===== src/rtl/cpu_isa_pkg.sv =====
// Shared ISA definitions for the small register-transfer CPU.
// Holds the instruction field widths, funct codes, register encodings,
// the fetch sequencer state type and an instruction-packing helper.
package cpu_isa_pkg;

  localparam int FUNCT_W     = 5;
  localparam int REG_FIELD_W = 3;
  localparam int INSTR_W     = FUNCT_W + 2 * REG_FIELD_W;

  // Funct codes
  localparam logic [FUNCT_W-1:0] NULLS   = 5'h00;
  localparam logic [FUNCT_W-1:0] ONES    = 5'h01;
  localparam logic [FUNCT_W-1:0] NO_F    = 5'h02;
  localparam logic [FUNCT_W-1:0] NOT_F   = 5'h03;
  localparam logic [FUNCT_W-1:0] XOR_F   = 5'h04;
  localparam logic [FUNCT_W-1:0] XNOR_F  = 5'h05;
  localparam logic [FUNCT_W-1:0] INCR_F  = 5'h06;
  localparam logic [FUNCT_W-1:0] DECR_F  = 5'h07;
  localparam logic [FUNCT_W-1:0] COMPL_F = 5'h08;
  localparam logic [FUNCT_W-1:0] ADD_F   = 5'h09;
  localparam logic [FUNCT_W-1:0] SUBTR_F = 5'h0A;
  localparam logic [FUNCT_W-1:0] MOVE_F  = 5'h1A;

  // Register encodings
  localparam logic [REG_FIELD_W-1:0] R0 = 3'd0;
  localparam logic [REG_FIELD_W-1:0] R1 = 3'd1;
  localparam logic [REG_FIELD_W-1:0] R2 = 3'd2;
  localparam logic [REG_FIELD_W-1:0] R3 = 3'd3;
  localparam logic [REG_FIELD_W-1:0] R4 = 3'd4;
  localparam logic [REG_FIELD_W-1:0] R5 = 3'd5;
  localparam logic [REG_FIELD_W-1:0] R6 = 3'd6;
  localparam logic [REG_FIELD_W-1:0] R7 = 3'd7;

  typedef enum logic [1:0] {
    IDLE    = 2'd0,
    FETCH   = 2'd1,
    PRESENT = 2'd2
  } fetch_state_e;

  // Packs {funct, src, dst} into one instruction word.
  function automatic logic [INSTR_W-1:0] make_instr(
    input logic [FUNCT_W-1:0]     funct,
    input logic [REG_FIELD_W-1:0] src,
    input logic [REG_FIELD_W-1:0] dst
  );
    return {funct, src, dst};
  endfunction

endpackage


===== src/rtl/prog_mem.sv =====
// Program memory: DEPTH x DATA_W single-port RAM, synchronous read.
// Ports:
//   clk_i    clock
//   rst_i    async active-high reset (clears the read register only)
//   we_i     write strobe
//   re_i     read strobe; read register holds its value when low
//   addr_i   shared read/write address
//   wdata_i  write data
//   rdata_o  registered read data, one cycle after re_i
module prog_mem #(
  parameter int    ADDR_W    = 4,
  parameter int    DATA_W    = 11,
  parameter string INIT_FILE = ""
) (
  input  logic              clk_i,
  input  logic              rst_i,
  input  logic              we_i,
  input  logic              re_i,
  input  logic [ADDR_W-1:0] addr_i,
  input  logic [DATA_W-1:0] wdata_i,
  output logic [DATA_W-1:0] rdata_o
);

  localparam int DEPTH = 2 ** ADDR_W;

  logic [DATA_W-1:0] mem_q [DEPTH];
  logic [DATA_W-1:0] rdata_q;

  // Array is not reset so it maps onto block RAM; contents survive rst.
  always_ff @(posedge clk_i) begin
    if (we_i) begin
      mem_q[addr_i] <= wdata_i;
    end
  end

  always_ff @(posedge clk_i or posedge rst_i) begin
    if (rst_i) begin
      rdata_q <= '0;
    end else if (re_i) begin
      rdata_q <= mem_q[addr_i];
    end
  end

  assign rdata_o = rdata_q;

endmodule


===== src/rtl/prog_fetch_unit.sv =====
// Loadable program memory with PC and fetch sequencer.
// Loads instructions while idle, then fetches from address 0 on start and
// presents each word to the decoder over a valid/ready handshake.
// Ports:
//   clk, rst               clock, async active-high reset
//   load_en/addr/data      program write port (IDLE only)
//   start                  begin at address 0 (IDLE only, loses to load_en)
//   halt_req               abort execution, return to IDLE
//   jump_en/jump_addr      redirect, taken only on accept
//   instr_ready            decoder accepts the presented instruction
//   instr_valid/data/pc    presented instruction and its address
//   pc                     program counter
//   busy                   sequencer not idle
//   done                   one-cycle end-of-program pulse (WRAP=0)
module prog_fetch_unit
  import cpu_isa_pkg::*;
#(
  parameter int    ADDR_W    = 4,
  parameter int    DATA_W    = 11,
  parameter int    WRAP      = 1,
  parameter string INIT_FILE = ""
) (
  input  logic              clk,
  input  logic              rst,
  input  logic              load_en,
  input  logic [ADDR_W-1:0] load_addr,
  input  logic [DATA_W-1:0] load_data,
  input  logic              start,
  input  logic              halt_req,
  input  logic              jump_en,
  input  logic [ADDR_W-1:0] jump_addr,
  input  logic              instr_ready,
  output logic              instr_valid,
  output logic [DATA_W-1:0] instr_data,
  output logic [ADDR_W-1:0] instr_pc,
  output logic [ADDR_W-1:0] pc,
  output logic              busy,
  output logic              done
);

  localparam logic [ADDR_W-1:0] PC_LAST = '1;

  fetch_state_e      state_q, state_d;
  logic [ADDR_W-1:0] pc_q, pc_d;
  logic [ADDR_W-1:0] instr_pc_q, instr_pc_d;
  logic              done_q, done_d;
  logic              mem_we, mem_re;
  logic [ADDR_W-1:0] mem_addr;

  // The only writes happen in IDLE, so the port is steered to the load
  // address there and to the PC everywhere else.
  assign mem_addr = (state_q == IDLE) ? load_addr : pc_q;

  prog_mem #(
    .ADDR_W   (ADDR_W),
    .DATA_W   (DATA_W),
    .INIT_FILE(INIT_FILE)
  ) u_mem (
    .clk_i  (clk),
    .rst_i  (rst),
    .we_i   (mem_we),
    .re_i   (mem_re),
    .addr_i (mem_addr),
    .wdata_i(load_data),
    .rdata_o(instr_data)
  );

  always_ff @(posedge clk or posedge rst) begin
    if (rst) begin
      state_q    <= IDLE;
      pc_q       <= '0;
      instr_pc_q <= '0;
      done_q     <= 1'b0;
    end else begin
      state_q    <= state_d;
      pc_q       <= pc_d;
      instr_pc_q <= instr_pc_d;
      done_q     <= done_d;
    end
  end

  always_comb begin
    state_d    = state_q;
    pc_d       = pc_q;
    instr_pc_d = instr_pc_q;
    done_d     = 1'b0;
    mem_we     = 1'b0;
    mem_re     = 1'b0;
    unique case (state_q)
      IDLE: begin
        if (load_en) begin
          mem_we = 1'b1;
        end else if (start) begin
          pc_d    = '0;
          state_d = FETCH;
        end
      end
      FETCH: begin
        if (halt_req) begin
          state_d = IDLE;
        end else begin
          // Read register and instr_pc load together, so data and address
          // stay paired and frozen for the whole PRESENT phase.
          mem_re     = 1'b1;
          instr_pc_d = pc_q;
          state_d    = PRESENT;
        end
      end
      PRESENT: begin
        if (halt_req) begin
          state_d = IDLE;
        end else if (instr_ready) begin
          if (jump_en) begin
            pc_d    = jump_addr;
            state_d = FETCH;
          end else if (pc_q == PC_LAST) begin
            pc_d = '0;
            if (WRAP != 0) begin
              state_d = FETCH;
            end else begin
              done_d  = 1'b1;
              state_d = IDLE;
            end
          end else begin
            pc_d    = pc_q + ADDR_W'(1);
            state_d = FETCH;
          end
        end
      end
      default: state_d = IDLE;
    endcase
  end

  assign instr_valid = (state_q == PRESENT);
  assign instr_pc    = instr_pc_q;
  assign pc          = pc_q;
  assign busy        = (state_q != IDLE);
  assign done        = done_q;

endmodule


===== config.mk =====
export PLATFORM = asap7
export DESIGN_NAME = prog_fetch_unit
export DESIGN_NICKNAME = d
export VERILOG_FILES = /design/src/rtl/cpu_isa_pkg.sv /design/src/rtl/prog_mem.sv /design/src/rtl/prog_fetch_unit.sv
export SDC_FILE = /design/constraint.sdc
export NUM_CORES = 1
export LEC_CHECK = 0
export BUFFER_PORTS_ARGS = -buffer_cell BUFx2_ASAP7_75t_R
export CORE_MARGIN = 1
export CORE_UTILIZATION = 45
export CORNER = BC
export DETAILED_ROUTE_END_ITERATION = 12
export GPL_TIMING_DRIVEN = 0
export PLACE_DENSITY = 0.71
export SYNTH_ARGS = -nofsm -noshare
export SYNTH_HDL_FRONTEND = slang
export SYNTH_HIERARCHICAL = 1
export SYNTH_MINIMUM_KEEP_SIZE = 0
export SYNTH_SLANG_ARGS = --single-unit

===== constraint.sdc =====
# times in ps, capacitances in fF
create_clock -name clk -period 650 [get_ports clk]
set_input_delay 32.5 -clock clk [delete_from_list [all_inputs] [get_ports clk]]
set_output_delay 32.5 -clock clk [all_outputs]
set_load 2 [all_outputs]

==> results.txt, run 1 <==
Yosys reg bits: 197
Core area: 300 µm²
Final setup fails: 0
Synthesized area divided by synthesized cell count: 0.130 µm²
CTS tree: built
Worst Clk Skew: 5.76 ps
IO buf count: 45
Floorplan die area: 375 µm²
Share of post-route cells with drive strength above 1: 32.7%
Worst hold path class: input pin to flip-flop
Number of nets with antenna violations after routing: 0
Per-cell via count in the routed design: 7.54
Detailed router's first-iteration violation count: 276
Result of the run: finished, final reports clean
Total number of vias: 9758
Ports placed on the boundary: 48
RSZ-0062 raised after global routing: false
Effective utilization at floorplan: 45.4%
1st-pass router iterations: 6
Post-synthesis sequential area ratio: 43.6%
Relative area change from synthesis to final layout: 12.1%
Highest Clock Rate: 3600 MHz
H-tree levels: 4
Cell area after synthesis: 136 µm²
Synth unique cells: 35
Final core utilization: 50.9%
Mean routed wirelength per cell: 2.45 µm
Worst slew pin tran: 77.5 ps
Share of flip-flops with an asynchronous set or reset after synthesis: 10.7%
Storage element area: 59.3 µm²
Crit path top cell by count: AND3x1_ASAP7_75t_R
Clock period minus worst slack: 277 ps
Period utilization: 42.7%
Number of CTS-inserted buffers: 17
Clk root buf: BUFx4_ASAP7_75t_R
CP Class: flip-flop to flip-flop
Net count, final: 1180
Placer Congestion: 0.599
Die height: 19.4 µm
Power density over the cells: 13100 nW/µm²
Category of the worst setup path launch point: flip-flop
Filler instances: 1507
Floorplan die width: 19.4 µm
Largest net degree at the start of global routing: 20
Syn. warnings: 33
Setup TNS after final layout: 0 ps
Hold Vio Cnt, Final: 0
Static leakage: 92.8 nW
Required time worst endpoint: 710 ps
Clk Latency, worst-skew pair: 65 ps
Critical path fanouts, max: 10
Hold-fix buffer count after cts: 24
Cell breakdown of the critical path: BUFx6f -> AND3x1 -> AO21x1 -> INVx2 -> AND3x1 -> BUFx2 -> AO33x2 -> OR4x1 -> OA22x2
Number of global-route vias before repair: 8493
CTS clock-pin slew for the worst setup and hold paths: 19 ps
Critical Path Max Stage Delay: 53 ps
Wirelength, routed: 3170 µm
# Post-CTS Setup Buffers: 0
Number of antenna repair diodes: 0
Main flop type after synthesis: DFFHQNx1_ASAP7_75t_R
Remaining Overflow, GRT: 0
Resized Gates After CTS: 0
Pins over their slew limit: 0
HPWL after DPL: 2250 µm
Area used by multi-input combinational logic: 64.0 µm²
Number of buffers between clock root and the deepest sink: 2
Relative slew slack: 75.8%
Instance count of the mapped netlist: 1043
Overall Global Routing Usage: 10.3%
Element type at the critical path end: flip-flop
Master of the slowest instance on the critical path: DFFASRHQNx1_ASAP7_75t_R
WP data arrival: 337 ps
Count of max-cap constraint violations: 0
Clock sinks: 197
Residual DRC count: 0
Max IR drop VDD: 2.98 mV
# rows: 64
First-pass GRT wire length: 4670 µm
[stage by stage]
stage | worst slack, ps | instances | instance area (µm²) | power, mW | hold slack, ps
final | 373 | 1295 | 152 | 1.99 | 2.89
after global routing | 372 | 1295 | 152 | 2.04 | 0.156
after CTS | 379 | 1291 | 152 | 1.99 | 0.610
after detailed placement | 383 | 1235 | 144 | 1.63 | 42.7
after global placement | 384 | 1235 | 144 | 1.62 | 41.9
after floorplan | 406 | 1062 | 137 | 1.54 | 30.6
[power by group]
part / internal [mW] / switching, mW / total (mW)
Sequential: 0.835 / 0.150 / 0.985
Clock: 0.171 / 0.201 / 0.373
Combinational: 0.366 / 0.270 / 0.636
[logic make-up (layout without fill, tap and decap cells)]
| kind of cell | Yosys count | in the layout | synth area share (%) |
|---|---|---|---|
| AND/OR/NAND/NOR | 348 | 348 | 23.2 |
| AO/OA/AOI/OAI | 318 | 318 | 23.9 |
| flip-flops | 197 | 197 | 43.6 |
| buffers and inverters | 177 | 282 | 9.20 |
| other | 3 | 22 | 0.0966 |
[state kept, by name, indices dropped and copies added, names as in the netlist]
signal / cells
instr_pc: 4
u_mem/rdata_o: 11
state_q: 2
pc: 4
u_mem/mem_q: 176
[final timing paths]
kind | from | to | slack, ps | cells past startpoint
setup reg to reg | state_q[1] | u_mem/rdata_o[2] | 373 | 9
hold / removal | load_data[10] | u_mem/mem_q[3][10] | 3 | 3
min in group asynchronous | rst | state_q[1] | 5 | 4
hold reg to reg | pc[3] | pc[3] | 43 | 1
max in group asynchronous | rst | u_mem/rdata_o[8] | 621 | 4
setup / recovery | state_q[1] | u_mem/rdata_o[2] | 373 | 9
[layout by cell type (no fill, tap or decap), types with 4 or more instances in the layout]
cell / Yosys / final
CKINVDCx6p67_ASAP7_75t_R: 0 / 4
INVx1_ASAP7_75t_R: 84 / 84
NOR2x1_ASAP7_75t_R: 80 / 80
OA22x2_ASAP7_75t_R: 11 / 11
BUFx6f_ASAP7_75t_R: 12 / 12
TIEHIx1_ASAP7_75t_R: 2 / 21
BUFx3_ASAP7_75t_R: 14 / 14
AO33x2_ASAP7_75t_R: 11 / 11
OA211x2_ASAP7_75t_R: 53 / 53
AO21x1_ASAP7_75t_R: 141 / 141
DFFASRHQNx1_ASAP7_75t_R: 21 / 21
OR4x1_ASAP7_75t_R: 12 / 12
AND3x1_ASAP7_75t_R: 46 / 46
BUFx10_ASAP7_75t_R: 0 / 16
OA21x2_ASAP7_75t_R: 84 / 84
AOI21x1_ASAP7_75t_R: 12 / 12
BUFx12f_ASAP7_75t_R: 5 / 5
DFFHQNx1_ASAP7_75t_R: 176 / 176
INVx5_ASAP7_75t_R: 0 / 5
AND2x2_ASAP7_75t_R: 15 / 15
BUFx2_ASAP7_75t_R: 58 / 132
NAND2x1_ASAP7_75t_R: 178 / 178
[Yosys cell counts (all sizes together) (2+ instances only)]
master / count / area, µm²
NAND2: 180 / 15.9
AND3: 49 / 4.64
TIEHI: 2 / 0.0875
OA211: 53 / 6.18
DFFASRHQN: 21 / 7.96
DFFHQN: 176 / 51.3
AND4: 3 / 0.350
AO21: 141 / 12.3
AO32: 3 / 0.350
AND5: 2 / 0.408
OA21: 84 / 8.57
OA22: 11 / 1.60
OR5: 3 / 0.350
AO33: 11 / 1.60
OR3: 4 / 0.365
OR4: 12 / 1.22
INV: 87 / 3.86
AOI21: 12 / 1.40
BUF: 90 / 8.63
NOR2: 80 / 7.00
AND2: 15 / 1.31
[cell type report]
cell class,instances,area share [%]
Multi-Input combinational cell,666,42.0
Sequential cell,197,38.9
Buffer,90,5.67
Timing Repair Buffer,73,3.49
Inverter,87,2.54
Tap cell,128,2.45
Clock buffer,19,2.33
Clock inverter,13,2.00
Tie cell,22,0.632
[per-layer routing]
layer	vias to the layer above	wire length, µm	GRT usage [%]
M7	-	0	0
M6	0	0	0
M5	0	93	2.53
M4	75	297	2.28
M3	619	1580	21.2
M2	5383	1200	24.3
M1	3681	-	-
[worst max-delay path: cells and delay by family, from the launching register on]
family / cells / cell delay, ps
AOI/OAI and AO/OA: 3 / 82
and+or+nand+nor: 3 / 68
buffers and inverters: 3 / 62
DFF: 1 / 53
(Power assumes the default switching activity.)
==> run 2: changes to the inputs <==
- clock period: 650 -> 280 ps (I/O delays scaled with it)
==> results.txt, run 2 (same netlist as run 1, synthesis figures left out) <==
Switch Pwr: 1.45 mW (+130%)
1st-pass router iterations: 4 (-2)
Filler instances: 1492 (-1.0%)
Overall Global Routing Usage: 10.9% (+0.57 points)
CTS tree: built
Ports placed on the boundary: 48 (unchanged)
Effective utilization at floorplan: 45.4% (unchanged)
Net count, final: 1215 (+3.0%)
Minimum setup slack after placement: 13.1 ps (-370 ps)
RSZ-0062 raised after global routing: false
Number of CTS-inserted buffers: 17 (unchanged)
Pins over their slew limit: 0 (unchanged)
Element type at the critical path end: flip-flop
Filler-free cell count of the finished design: 1330 (+2.7%)
Die height: 19.4 µm (unchanged)
Category of the worst setup path launch point: flip-flop
Count of max-cap constraint violations: 0 (unchanged)
# rows: 64 (unchanged)
Worst Clk Skew: 6.24 ps (+0.472 ps)
Residual DRC count: 0 (unchanged)
Placed Instances: 1235 (unchanged)
Commonest cells after routing, fill and taps aside: NAND2x1_ASAP7_75t_R (178), DFFHQNx1_ASAP7_75t_R (176), BUFx2_ASAP7_75t_R (166), AO21x1_ASAP7_75t_R (141)
Period utilization: 97.7% (+55 points)
Crit path top cell by count: AND3x1_ASAP7_75t_R
Core area: 300 µm² (unchanged)
Setup TNS after final layout: 0 ps (unchanged)
Area used by multi-input combinational logic: 64.0 µm² (unchanged)
Share of post-route cells with drive strength above 1: 34.7% (+2.0 points)
Floorplan die width: 19.4 µm (unchanged)
Hold Vio Cnt, Final: 0 (unchanged)
Number of global-route vias before repair: 8810 (+3.7%)
Clk root buf: BUFx4_ASAP7_75t_R
CTS clock-pin slew for the worst setup and hold paths: 19 ps (about the same)
Worst hold path class: input pin to flip-flop
Internal Dissipation: 3.21 mW (+130%)
Power density over the cells: 30100 nW/µm² (+130%)
Required time worst endpoint: 340 ps (-370 ps)
Detailed router's first-iteration violation count: 242 (-12%)
WP data arrival: 333 ps (-4 ps)
First-pass GRT wire length: 4890 µm (+4.6%)
Mean routed wirelength per cell: 2.51 µm (+2.5%)
Static leakage: 94.6 nW (+2.0%)
Critical path fanouts, max: 10 (unchanged)
Clock period minus worst slack: 273 ps (-4.03 ps)
Resized Gates After CTS: 0 (unchanged)
Register ranked first by flip-flop count: u_mem/mem_q
Cell breakdown of the critical path: BUFx6f -> AND3x1 -> AO21x1 -> INVx2 -> AND3x1 -> BUFx2 -> AO33x2 -> OR4x1 -> OA22x2
Max IR drop VDD: 6.93 mV (+130%)
Post-route worst setup slack: 6.57 ps (-366 ps)
Number of nets with antenna violations after routing: 0 (unchanged)
HPWL after DPL: 2250 µm (unchanged)
CP Class: flip-flop to flip-flop
Highest Clock Rate: 3660 MHz (+1.5%)
Number of buffers between clock root and the deepest sink: 2 (unchanged)
H-tree levels: 4 (unchanged)
Sequential group share of total power: 49.1% (-0.3 points)
IO buf count: 45 (unchanged)
Largest net degree at the start of global routing: 20 (unchanged)
Storage element area: 59.3 µm² (unchanged)
Number of antenna repair diodes: 0 (unchanged)
Worst slew pin tran: 75.4 ps (-2.07 ps)
Result of the run: finished, final reports clean
Total number of vias: 9967 (+2.1%)
Clk Latency, worst-skew pair: 66 ps (about the same)
Combinational power share: 32.4% (+0.5 points)
Wirelength, routed: 3340 µm (+5.3%)
Final core utilization: 51.7% (+0.86 points)
Clk pwr share: 18.6% (about the same)
Relative slew slack: 76.4% (+0.65 points)
Clock sinks: 197 (unchanged)
Per-cell via count in the routed design: 7.49 (-0.55%)
Master of the slowest instance on the critical path: DFFASRHQNx1_ASAP7_75t_R
Critical Path Max Stage Delay: 48 ps (-5 ps)
Commonest non-fill, non-tap cell in the layout: NAND2x1_ASAP7_75t_R
Placer Congestion: 0.599 (unchanged)
Fraction of power spent switching nets: 31.2% (+0.039 points)
Floorplan die area: 375 µm² (unchanged)
Relative area change from synthesis to final layout: 14.0%
Number of flip-flops in the largest register: 176 (unchanged)
Final setup fails: 0 (unchanged)
Remaining Overflow, GRT: 0 (unchanged)
[run 2: final timing paths]
kind | end | slack (ps) | from | cells after the start
setup / recovery | u_mem/rdata_o[2] | 7 | state_q[1] | 9
hold / removal | state_q[1] | 0.7 | instr_ready | 6
setup reg to reg | u_mem/rdata_o[2] | 7 | state_q[1] | 9
hold reg to reg | u_mem/mem_q[1][4] | 45 | u_mem/mem_q[1][4] | 2
max in group asynchronous | u_mem/rdata_o[8] | 257 | rst | 5
min in group asynchronous | pc[1] | 3 | rst | 6
[run 2: area by class of cell]
| cell class | instances | area share, % |
|---|---|---|
| tie cells | 22 | 0.621 |
| repair buffers | 108 | 5.09 |
| clock inverters | 13 | 1.97 |
| flip-flops and latches | 197 | 38.3 |
| clock buffers | 19 | 2.30 |
| plain buffers | 90 | 5.57 |
| inverters | 87 | 2.49 |
| multi-input cells | 666 | 41.3 |
| well taps | 128 | 2.41 |
[run 2: repair_timing]
item / in CTS / in global routing
hold endpoints to repair: 93 / 0
endpoints found under the setup margin: 0 / 3
hold buffers: 62 / 0
setup buffers: 0 / 1
[run 2: worst max-delay path: cells and delay by family, from the launching register on]
kind                   cells  cell delay (ps)
AO/OA/AOI/OAI              3               83
flip-flops                 1               48
AND/OR/NAND/NOR            3               69
buffers and inverters      3               61
[run 2: power groups by stage]
stage,clock [mW],combinational [mW],sequential [mW]
5_1_grt,0.895,1.57,2.31
4_1_cts,0.867,1.50,2.29
2_1_floorplan,0,1.28,2.30
3_5_place_dp,0,1.46,2.32
3_3_place_gp,0,1.44,2.32
6_report,0.865,1.51,2.29
[run 2: metrics by stage]
stage / cell area [µm²] / hold WS, ps / total power, mW
floorplan: 137 / 12.1 / 3.58
global placement: 144 / 30.3 / 3.77
detailed placement: 144 / 30.5 / 3.78
CTS: 155 / 0.731 / 4.66
global route: 155 / 0.192 / 4.78
finish: 155 / 0.690 / 4.66
[run 2: metal layers]
layer  up-vias  GRT usage [%]  wire length [µm]
M1        3751              -                 -
M2        5441           25.5              1230
M3         693           21.9              1620
M4          82           2.94               377
M5           0           2.84               112
M6           0              0                 0
M7           -              0                 0
==> run 3: changes to the inputs <==
==> constraint.sdc (replaced) <==
# times in ps, capacitances in fF
create_clock -name clk -period 280 [get_ports clk]
set_input_delay 0 -clock clk [delete_from_list [all_inputs] [get_ports clk]]
set_output_delay 0 -clock clk [all_outputs]
set_load 2 [all_outputs]
==> results.txt, run 3 (same netlist as run 1, synthesis figures left out) <==
Result of the run: finished, final reports clean
Commonest non-fill, non-tap cell in the layout: BUFx2_ASAP7_75t_R
Number of flip-flops in the largest register: 176 (unchanged)
Resized Gates After CTS: 0 (unchanged)
Setup TNS after final layout: 0 ps (unchanged)
Most utilized layer in the global route result: M2
RSZ-0062 raised after global routing: false
Count of max-cap constraint violations: 0 (unchanged)
Register ranked first by flip-flop count: u_mem/mem_q
Total number of vias: 10.1k (+0.87%)
Storage element area: 59.3 µm² (unchanged)
Required time worst endpoint: 340 ps (about the same)
Worst hold path class: input pin to flip-flop
Net count, final: 1244 (+2.4%)
First-pass GRT wire length: 4930 µm (+0.86%)
Worst slew pin tran: 76.0 ps (+0.620 ps)
Floorplan die area: 375 µm² (unchanged)
Remaining Overflow, GRT: 0 (unchanged)
Per-cell via count in the routed design: 7.40 (-1.3%)
Post-route worst setup slack: 6.92 ps (+0.352 ps)
Detailed router's first-iteration violation count: 237 (-2.1%)
CP Class: flip-flop to flip-flop
Wirelength, routed: 3370 µm (+0.99%)
Number of cells traversed by the worst hold path: 5 (-1)
Largest net degree at the start of global routing: 20 (unchanged)
Number of antenna repair diodes: 0 (unchanged)
Clock period minus worst slack: 273 ps (-0.352 ps)
Clock sinks: 197 (unchanged)
Clk Latency, worst-skew pair: 65 ps (about the same)
Cells on worst reg2reg path: 9 (unchanged)
Floorplan die width: 19.4 µm (unchanged)
Number of CTS-inserted buffers: 17 (unchanged)
Critical path fanouts, max: 10 (unchanged)
Filler instances: 1481 (-0.74%)
Setup slack of the worst register-to-register path: 7 ps (about the same)
Die height: 19.4 µm (unchanged)
Area used by multi-input combinational logic: 64.0 µm² (unchanged)
# rows: 64 (unchanged)
IO buf count: 45 (unchanged)
Global routing usage on M2: 25.1% (-0.34 points)
Final setup fails: 0 (unchanged)
Destination of the worst register-to-register timing path: u_mem/rdata_o[2]
Max IR drop VDD: 6.92 mV (-0.13%)
Share of post-route cells with drive strength above 1: 36.2% (+1.5 points)
Launching point of the worst reg2reg path: state_q[1]
H-tree levels: 4 (unchanged)
Number of nets with antenna violations after routing: 0 (unchanged)
Placer Congestion: 0.599 (unchanged)
Element type at the critical path end: flip-flop
Number of global-route vias before repair: 8965 (+1.8%)
M4 demand-to-capacity share in global routing: 3.06% (+0.12 points)
Category of the worst setup path launch point: flip-flop
HPWL after DPL: 2250 µm (unchanged)
Filler-free cell count of the finished design: 1359 (+2.2%)
Worst hold slack after final layout: 2.82 ps (+2.13 ps)
Static leakage: 95.9 nW (+1.4%)
Effective utilization at floorplan: 45.4% (unchanged)
Core area: 300 µm² (unchanged)
Number of buffers between clock root and the deepest sink: 2 (unchanged)
CTS clock-pin slew for the worst setup and hold paths: 17 ps (-2 ps)
Worst min-delay path startpoint: load_data[5]
Relative area change from synthesis to final layout: 15.6%
Mean routed wirelength per cell: 2.48 µm (-1.2%)
Worst Clk Skew: 5.54 ps (-0.694 ps)
WP data arrival: 333 ps (about the same)
Power density over the cells: 29800 nW/µm² (-0.90%)
Relative slew slack: 76.2% (-0.19 points)
Clk root buf: BUFx4_ASAP7_75t_R
Residual DRC count: 0 (unchanged)
1st-pass router iterations: 4 (unchanged)
Placed Instances: 1235 (unchanged)
Commonest cells after routing, fill and taps aside: BUFx2_ASAP7_75t_R (195), NAND2x1_ASAP7_75t_R (178), DFFHQNx1_ASAP7_75t_R (176), AO21x1_ASAP7_75t_R (141)
Minimum setup slack after placement: 13.1 ps (unchanged)
Hold worst-path end: u_mem/mem_q[14][5]
Pins over their slew limit: 0 (unchanged)
Global-route track usage on M3: 22.4% (+0.47 points)
Ports placed on the boundary: 48 (unchanged)
Highest Clock Rate: 3660 MHz (+0.13%)
Hold Vio Cnt, Final: 0 (unchanged)
Period utilization: 97.5% (-0.13 points)
Overall Global Routing Usage: 11.0% (+0.077 points)
CTS tree: built
==> run 3: metrics by stage <==
stage                     util [%]  total power [mW]  cell area (µm²)
after floorplan                  -              3.58              137
after global placement        48.0              3.77              144
after detailed placement      48.0              3.78              144
after CTS                     52.4              4.68              157
after global routing          52.4              4.80              157
final                         52.4              4.68              157
==> run 3: layer usage <==
| metal | routed length [µm] | vias up | part of all wire (%) |
|---|---|---|---|
| M7 | 0 | - | 0 |
| M6 | 0 | 0 | 0 |
| M5 | 114 | 0 | 3.4 |
| M4 | 382 | 84 | 11 |
| M3 | 1670 | 685 | 49 |
| M2 | 1210 | 5476 | 36 |
| M1 | - | 3809 | - |
==> run 3: worst max path at each step <==
stage          slack, ps  depth (start not counted)                end       start
2_1_floorplan         36                         10  u_mem/mem_q[0][1]  state_q[1]
3_3_place_gp          14                          9   u_mem/rdata_o[2]  state_q[1]
3_5_place_dp          13                          9   u_mem/rdata_o[2]  state_q[1]
4_1_cts                9                          9  u_mem/mem_q[3][7]  state_q[1]
5_1_grt                6                          9  u_mem/mem_q[3][9]  state_q[1]
6_report               7                          9   u_mem/rdata_o[2]  state_q[1]
==> run 3: power breakdown <==
part           switching (mW)  total (mW)  internal, mW
combinational           0.642        1.53         0.888
clock                   0.467       0.864         0.397
sequential              0.348        2.29          1.94
total                    1.46        4.68          3.22
==> run 3: worst max-delay path: stages (launching register included) <==
cell and delay [ps]:
DFFASRHQNx1_ASAP7_75t_R 47, BUFx6f_ASAP7_75t_R 19, AND3x1_ASAP7_75t_R 19, AO21x1_ASAP7_75t_R 24, INVx2_ASAP7_75t_R 19, AND3x1_ASAP7_75t_R 18, BUFx2_ASAP7_75t_R 23, AO33x2_ASAP7_75t_R 37
OR4x1_ASAP7_75t_R 33, OA22x2_ASAP7_75t_R 22
==> run 3: final cells by class <==
type                            count  area share [%]
Buffer                             90            5.50
Tie cell                           22           0.613
Inverter                           87            2.46
Sequential cell                   197            37.7
Clock buffer                       19            2.27
Multi-Input combinational cell    666            40.7
Tap cell                          128            2.38
Clock inverter                     13            1.94
Timing Repair Buffer              137            6.37
==> run 3: timing repair <==
item,in CTS,in global routing
hold buffers,90,1
setup buffers,0,1
endpoints found under the hold margin,208,1
setup endpoints to repair,0,6
